### src/rtl/cache_controller.sv
// Control FSM for a direct-mapped, write-back L1 data cache.
// Compares the request tag against the indexed line, then sequences
// dirty write-back and line allocation over a handshaked L2 interface.
// Holds no tag or data storage; only strobes to the external arrays.
module cache_controller (
    input  logic        clk,
    input  logic        reset,
    input  logic        ld,
    input  logic        st,
    input  logic [31:0] addr,
    input  logic        valid,
    input  logic        dirty,
    input  logic [20:0] tag_loaded,
    input  logic        l2_ack,
    input  logic        write_done,
    output logic        hit,
    output logic        miss,
    output logic        load_ready,
    output logic        write_l1,
    output logic        write_l2,
    output logic        read_l2,
    output logic [1:0]  state
);

    typedef enum logic [1:0] {
        StIdle       = 2'b00,
        StCompareTag = 2'b01,
        StWriteBack  = 2'b10,
        StAllocate   = 2'b11
    } state_e;

    state_e state_q, state_d;
    logic   op_store_q, op_store_d;  // 0 = load, 1 = store
    logic   tag_match;
    logic   cache_hit;
    logic   unused_addr;

    assign tag_match   = (addr[31:11] == tag_loaded);
    assign cache_hit   = valid & tag_match;
    // Index/offset bits select the line outside this block.
    assign unused_addr = ^addr[10:0];

    // State and latched operation type; synchronous active-low reset.
    always_ff @(posedge clk) begin
        if (!reset) begin
            state_q    <= StIdle;
            op_store_q <= 1'b0;
        end else begin
            state_q    <= state_d;
            op_store_q <= op_store_d;
        end
    end

    // Next-state and output decode.
    always_comb begin
        state_d    = state_q;
        op_store_d = op_store_q;
        hit        = 1'b0;
        miss       = 1'b0;
        load_ready = 1'b0;
        write_l1   = 1'b0;
        write_l2   = 1'b0;
        read_l2    = 1'b0;

        unique case (state_q)
            StIdle: begin
                if (ld || st) begin
                    // Load wins when both are requested.
                    op_store_d = ~ld;
                    state_d    = StCompareTag;
                end
            end
            StCompareTag: begin
                if (cache_hit) begin
                    hit        = 1'b1;
                    load_ready = ~op_store_q;
                    write_l1   = op_store_q;
                    state_d    = StIdle;
                end else begin
                    miss    = 1'b1;
                    state_d = (valid && dirty) ? StWriteBack : StAllocate;
                end
            end
            StWriteBack: begin
                write_l2 = 1'b1;
                if (write_done) begin
                    state_d = StAllocate;
                end
            end
            StAllocate: begin
                read_l2 = 1'b1;
                if (l2_ack) begin
                    // Line fill into L1, then re-compare with the new tag.
                    write_l1 = 1'b1;
                    state_d  = StCompareTag;
                end
            end
            default: state_d = StIdle;
        endcase
    end

    assign state = state_q;

endmodule

### config.mk
export PLATFORM = ihp-sg13g2
export DESIGN_NAME = cache_controller
export DESIGN_NICKNAME = d
export VERILOG_FILES = /design/src/rtl/cache_controller.sv
export SDC_FILE = /design/constraint.sdc
export NUM_CORES = 1
export LEC_CHECK = 0
export BUFFER_PORTS_ARGS = -buffer_cell sg13g2_buf_2
export CORE_AREA = 25 25 88 91
export CTS_BUF_LIST = sg13g2_buf_16
export CTS_CLUSTER_SIZE = 7
export DETAILED_ROUTE_END_ITERATION = 7
export DIE_AREA = 0 0 113 116
export PLACE_DENSITY_LB_ADDON = 0.12
export RECOVER_POWER = 25
export SLEW_MARGIN = 20
export SYNTH_ARGS = -nofsm -noshare
export SYNTH_HDL_FRONTEND = slang
export SYNTH_SLANG_ARGS = --single-unit
### constraint.sdc
create_clock -name clk -period 2.4 [get_ports clk]
set_clock_uncertainty 0.1 [all_clocks]
set_input_delay 0.36 -clock clk [delete_from_list [all_inputs] [get_ports clk]]
set_output_delay 0.36 -clock clk [all_outputs]
set_load 0.01 [all_outputs]
==> summary.md, run 1 <==
| Metric | Value |
|---|---|
| Capturing element type of the critical path | primary output |
| Max-fanout violation count | 0 |
| Leakage power of the design | 164 nW |
| Period minus WS final | 1.81 ns |
| Root cell of the clock tree | buf_16 |
| Filler instances | about 280 |
| Cell with the most instances after synthesis | xnor2_1 |
| Count of non-filler cells in the finished layout | 131 |
| Number of cells after detailed placement | 127 |
| Global router's overall resource usage | 0.0348 |
| Layout Cell Area excl Fill | 1500 um^2 |
| Max cap viols | 0 |
| Clock latency reported for the late side of the worst-skew pair | ~0.12 ns |
| Floorplan Core Area | 4010 um^2 |
| Share of Yosys cell area claimed by the top area cell type | 0.247 |
| CTS Hold Bufs | 0 |
| First-pass iteration count of the detailed router | 3 |
| Unrepaired setup endpoints after global routing | false |
| Number of stages on the worst hold path | 2 |
| Total via count in the routed design | 605 |
| PostCTS Resize Cnt | 0 |
| Worst-path fanout max | 4 |
| Routability congestion estimate from global placement | 0.544 |
| TNS Setup | 0 ns |
| Top cell type by total area after synthesis | xnor2_1 |
| Total die area | 13100 um^2 |
| Worst Setup Slack, final | roughly 0.59 ns |
| Number of buffer cells added on primary ports | 57 |
| Worst hold slack across all endpoints | 0.212 ns |
| Die height | 116 um |
| Routed WL per cell | 25.0 um |
| Number of max-slew violations in the final report | 0 |
| Number of global-route vias before repair | approximately 700 |
| CTS H-tree lvls | 1 |
| Pre-CTS setup slack | 0.561 ns |
| Ranking of synthesized cells by instance count | xnor2_1, nand2b_1, nor2_1, inv_1, nand4_1 |
| Remaining Overflow, GRT | 0 |
| Kind of start point of the critical path | input pin |
| Slowest Stage Delay on Critical Path | between 0.2 and 0.25 ns |
| Count of pins on the block boundary | 69 |
| Cell Rows | 17 |
| Antenna violations before repair | 0 |
| CTS max path bufs | 2 |
| Global-route wire length before repair | between 4000 and 5000 um |
| Netlist Area Pre-Place | between 800 and 900 um^2 |
| Drt initial violations | 37 |
| Number of library cell types mapped by synthesis | 20 |
| Top achievable clock speed | roughly 0.55 GHz |
| Relative area change from synthesis to final layout | 81.5% |
| Count of buffers added by post-CTS timing repair for setup | 0 |
| Number of cell instances on the worst register-to-register path | 4 |
| Critical path start-end classification | in2out |
| CP arrival | 1.35 ns |
| Mean post-synth cell area | ~12 um^2 |
| Final design utilization | 0.373 |
| Number of nets in the finished design | between 150 and 200 |
| Fraction of final layout cells with drive strength greater than 1 | 0.458 |
| Least-Margin Pin Slew | 0.186 ns |
| Status | finished clean |
| TritonCTS clock tree | built |
| Starting utilization of the core area | 0.205 |
| Seq/Total Area, Yosys | 0.178 |
| Clk pin slew, worst setup/hold paths | 0.02 ns |
| Gate count after technology mapping | 68 |
| Required time of the critical path | a little under 2 ns |
| Pin count of the biggest net entering global routing | 9 |
| Width of the chip | 113 um |
| Num Clock Sinks | 3 |
| Vias per Instance | 4.62 |
| Placement Cell Area | approximately 1400 um^2 |
| Cell-by-cell listing of the critical path | buf_2 > xor2_1 > nor4_1 > nand4_1 > nand3b_1 > o21ai_1 > buf_2 |
| Synth area leaders | xnor2_1, dfrbpq_1, nand2b_1, nand4_1, nor2_1 |
| Total DRC errors in the routed layout | 0 |
| ANT nets after route | 0 |
| Hold WC Path Type | reg2reg |
| Total of endpoints with negative setup slack in the final report | 0 |
| Num CTS Buffers | 3 |
| Post-route total power | ~370 uW |
| Yosys reg bits | 3 |
| Worst vdd rail ir drop | 363 uV |
| Number of well-tap cells placed | 0 |
| Most used DFF post-synth | dfrbpq_1 |
| Number of synthesis warnings | 1 |
| Final HPWL from detailed placement | 3010 um |
| Cell with the most instances on the worst path | buf_2 |
| Number of hold-slack violations in the final timing report | 0 |
| Antenna diode count | 0 |
| Wire length after detailed routing | 3270 um |
| Slowest library cell on the worst path | nand3b_1 |
| Share of the clock period used by the worst path after layout | 0.753 |
| Cell Pwr Density | 248 nW/um^2 |
| Slew HR | 0.926 |
[metal layers]
| layer | wire length, um | GRT usage |
|---|---|---|
| Metal4 | 0 | 0 |
| Metal5 | 0 | 0 |
| Metal2 | 1780 | 0.0816 |
| Metal3 | 1490 | 0.0594 |
[cells by family (layout without fill, tap and decap cells)]
kind of cell,Yosys count,after routing,synth area share
compound gates,7,7,0.0859
simple gates,36,36,0.412
flops,3,3,0.178
other cells,1,3,0.00881
buf+inv,5,66,0.0330
xor+xnor,16,16,0.282
[worst paths after layout]
path | startpoint | end | slack (ns)
setup / recovery | addr[19] | write_l1 | 0.59
hold / removal | op_store_q | op_store_q | 0.21
setup reg to reg | state[1] | state[0] | 1.43
hold reg to reg | op_store_q | op_store_q | 0.21
[state kept, by name, summed over array words and instances (netlist names)]
register and cells:
op_store_q 1, state 2
[where the power goes]
| part | switching [mW] | internal (mW) |
|---|---|---|
| combinational | 0.0298 | 0.0445 |
| clock | 0.0363 | 0.182 |
| sequential | 0.00412 | 0.0740 |
[layout make-up]
cell class                      count  area (um^2)  share of cell area
Clock inverter                      1         5.44             0.00364
Clock buffer                        3          136              0.0910
Inverter                            5         27.2              0.0182
Sequential cell                     3          147              0.0983
Multi-Input combinational cell     59          642               0.430
Timing Repair Buffer               57          515               0.345
Tie cell                            3         21.8              0.0146
[critical path, delay by kind of cell]
| kind | cells | cell delay, ns |
|---|---|---|
| compound gates | 1 | 0.13 |
| xor+xnor | 1 | 0.10 |
| buf+inv | 2 | 0.17 |
| simple gates | 3 | 0.59 |
[cell usage in the layout (no fill, tap or decap)]
master,Yosys,final
o21ai_1,3,3
xor2_1,2,2
nor4_2,1,1
a21oi_1,2,2
a221oi_1,1,1
tiehi,1,3
buf_1,0,1
nor4_1,1,1
xnor2_1,14,14
nand2_1,3,3
nand2b_1,8,8
nand3b_1,2,2
dfrbpq_1,3,3
nand3_1,1,1
nor2b_1,3,3
nor2_1,7,7
buf_2,0,56
and2_1,3,3
inv_1,5,6
nand4_1,5,5
buf_16,0,3
nor3_1,2,2
a22oi_1,1,1
Power figures use the tool's default switching activity.
==> run 2: changes to the inputs <==
ABC_AREA = 1   (was not set)
clock period = 1.69 ns   (was 2.4 ns; I/O delays follow)
==> run 2 against run 1 <==
  * Power rose by 48%
  * Via count is 19% higher
  * Routed wire length increased by 7.5%
  * Non-clock buffer count unchanged
  * Hold slack lost 0.031 ns
  * Clock power grew 41%
  * Synthesized cell count rose by 56%
  * Sequential power is 46% higher
  * Cell count rose by 29%
  * Area after synthesis rose by 27%
  * Register-to-register slack worse by 0.60 ns
  * Highest routed layer is now Metal4
==> summary.md, run 2 <==
| Metric | Value |
|---|---|
| Status | finished clean |
| Unrepaired setup endpoints after global routing | false |
| Wire length after detailed routing | 3520 um (+7.5%) |
| TritonCTS clock tree | built |
| Fraction of final layout cells with drive strength greater than 1 | 0.479 (+0.0213) |
| Cell with the most instances after synthesis | nand2_1 |
| Vias per Instance | 4.27 (-7.6%) |
| TNS Setup | 0 ns (unchanged) |
| Number of global-route vias before repair | 794 (+11%) |
| Yosys reg bits | 3 (unchanged) |
| Mean post-synth cell area | 9.84 um^2 (-19%) |
| Floorplan Core Area | 4010 um^2 (unchanged) |
| Cell Rows | 17 (unchanged) |
| Global-route wire length before repair | 5120 um (+8.4%) |
| Number of buffers and inverters on the critical path | 3 (+1) |
| Max cap viols | 0 (unchanged) |
| Ranking of synthesized cells by instance count | nand2_1, nor2_1, inv_1, inv_2 |
| PostCTS Resize Cnt | 0 (unchanged) |
| Slowest Stage Delay on Critical Path | 0.12 ns (-0.11 ns) |
| Worst-path fanout max | 4 (unchanged) |
| Share of Yosys cell area claimed by the top area cell type | 0.167 (-0.0798) |
| Width of the chip | 113 um (unchanged) |
| Root cell of the clock tree | buf_16 |
| Number of stages on the worst hold path | 2 (unchanged) |
| Num CTS Buffers | 3 (unchanged) |
| Clock latency reported for the late side of the worst-skew pair | 0.12 ns (about the same) |
| Number of buffer cells added on primary ports | 57 (unchanged) |
| Count of pins on the block boundary | 69 (unchanged) |
| Total via count in the routed design | 721 (+19%) |
| Worst vdd rail ir drop | 369 uV (+1.5%) |
| Antenna diode count | 0 (unchanged) |
| Top achievable clock speed | 0.720 GHz |
| Routed WL per cell | 20.8 um (-17%) |
| Critical path start-end classification | in2out |
| Total die area | 13100 um^2 (unchanged) |
| Minimum setup slack among reg-to-reg paths | 0.83 ns (-0.60 ns) |
| Sequential cell area | 147 um^2 (unchanged) |
| CP arrival | 1.03 ns (-0.32 ns) |
| Drt initial violations | 22 (-41%) |
| First-pass iteration count of the detailed router | 4 (+1) |
| Gate count after technology mapping | 106 (+56%) |
| Total DRC errors in the routed layout | 0 (unchanged) |
| Netlist Area Pre-Place | 1040 um^2 (+27%) |
| Period minus WS final | between 1 and 1.5 ns |
| Leakage power of the design | 152 nW (-7.5%) |
| Max-fanout violation count | 0 (unchanged) |
| Relative area change from synthesis to final layout | 64.2% |
| Kind of start point of the critical path | input pin |
| ANT nets after route | 0 (unchanged) |
| Family of cells with the greatest summed delay on the critical path | simple AND/OR/NAND/NOR gates |
| CTS H-tree lvls | 1 (unchanged) |
| Number of nets in the finished design | 231 (+20%) |
| Worst reg2reg startpoint | state[0] |
| Max FFs per register | 2 (unchanged) |
| Terminating pin of the worst hold path | op_store_q |
| Pin count of the biggest net entering global routing | 6 (-3) |
| Most common cell after layout, fill and taps aside | buf_2 |
| CTS Hold Bufs | 0 (unchanged) |
| Pre-CTS setup slack | 0.265 ns (-0.296 ns) |
| Remaining Overflow, GRT | 0 (unchanged) |
| Number of cell instances on the worst register-to-register path | 5 (+1) |
| Capturing element type of the critical path | primary output |
| CTS max path bufs | 2 (unchanged) |
| Slew HR | 0.951 (+0.0256) |
| Number of max-slew violations in the final report | 0 (unchanged) |
| Starting utilization of the core area | 0.260 (+0.0548) |
| Filler instances | 281 (-1.1%) |
| Die height | 116 um (unchanged) |
| Endpoint of the worst-slack reg-to-reg timing path | state[1] |
| Most used DFF post-synth | dfrbpq_1 |
| Number of synthesis warnings | 1 (unchanged) |
| Clk pin slew, worst setup/hold paths | 0.02 ns (about the same) |
| Cell-by-cell listing of the critical path | buf_2 > inv_4 > nor2_2 > nor2_1 > nand2_1 > nor2_2 > nand2_2 > nor2_2 > nand2_2 > nor2b_2 > nor2b_1 > buf_2 |
| Global router's overall resource usage | 0.0373 (+0.00258) |
| Slowest library cell on the worst path | nor2b_1 |
| Worst Setup Slack, final | 0.302 ns (-0.290 ns) |
| Worst hold path startpoint | ld |
| Routability congestion estimate from global placement | 0.528 (-2.9%) |
| Share of the clock period used by the worst path after layout | 0.821 |
| Area taken by multi-input logic gates | 755 um^2 (+18%) |
| Top cell type by total area after synthesis | nand2_1 |
| Number of library cell types mapped by synthesis | 20 (unchanged) |
| Total of endpoints with negative setup slack in the final report | 0 (unchanged) |
| Count of buffers added by post-CTS timing repair for setup | 0 (unchanged) |
| Num Clock Sinks | 3 (unchanged) |
| Synth area leaders | nand2_1, dfrbpq_1, nor2_1, xnor2_1, nor2_2 |
| Logic depth of the worst setup path including buffers | 12 (+5) |
| Seq/Total Area, Yosys | 0.141 (-0.0376) |
| Cell with the most instances on the worst path | nor2_2 |
| Commonest non-fill, non-tap cells in the layout | buf_2, nand2_1, nor2_1 |
| Antenna violations before repair | 0 (unchanged) |
| Post-route total power | 551 uW (+48%) |
| Hold WC Path Type | in2reg |
| Required time of the critical path | 1.34 ns (-0.60 ns) |
| Number of hold-slack violations in the final timing report | 0 (unchanged) |
| Least-Margin Pin Slew | 0.122 ns (-0.0641 ns) |
| Cell Pwr Density | 321 nW/um^2 (+29%) |
| Final HPWL from detailed placement | 3280 um (+8.8%) |
| Number of well-tap cells placed | 0 (unchanged) |
-- run 2: kinds of logic after synthesis --
family / after synthesis / share of synthesized area
AND/OR/NAND/NOR: 68 / 0.551
buffers and inverters: 19 / 0.129
XOR/XNOR: 8 / 0.111
AO/OA/AOI/OAI: 7 / 0.0609
flip-flops: 3 / 0.141
other: 1 / 0.00696
-- run 2: worst max path at each step --
stage | start | end | slack, ns
after floorplan | addr[12] | load_ready | 0.47
after global placement | tag_loaded[19] | load_ready | 0.28
after detailed placement | tag_loaded[19] | load_ready | 0.26
after CTS | tag_loaded[19] | load_ready | 0.26
after global routing | tag_loaded[19] | load_ready | 0.16
final | addr[30] | load_ready | 0.30
-- run 2: power by group --
group	internal, mW	switching (mW)	total, mW
combinational	0.0689	0.0583	0.127
sequential	0.108	0.00583	0.114
clock	0.259	0.0499	0.309
-- run 2: metal layers --
| layer | up-vias | global-route usage | routed length (um) |
|---|---|---|---|
| Metal5 | - | 0 | 0 |
| Metal4 | 0 | 0 | 22 |
| Metal3 | 4 | 0.0568 | 1410 |
| Metal2 | 276 | 0.0963 | 2090 |
| Metal1 | 441 | - | - |
-- run 2: final cells by class --
class,instances,share of cell area
multi-input combinational,83,0.441
tie,3,0.0127
clock buffer,3,0.0794
sequential,3,0.0858
inverter,19,0.0784
timing repair buffer,57,0.300
clock inverter,1,0.00318
-- run 2: stage by stage --
step | area, um^2 | hold WS, ns | cells | utilization
floorplan | 1060 | 0.224 | 108 | -
global placement | 1570 | 0.245 | 165 | 0.393
detailed placement | 1570 | 0.251 | 165 | 0.393
CTS | 1720 | 0.178 | 169 | 0.428
global route | 1710 | 0.184 | 169 | 0.427
finish | 1710 | 0.182 | 169 | 0.427
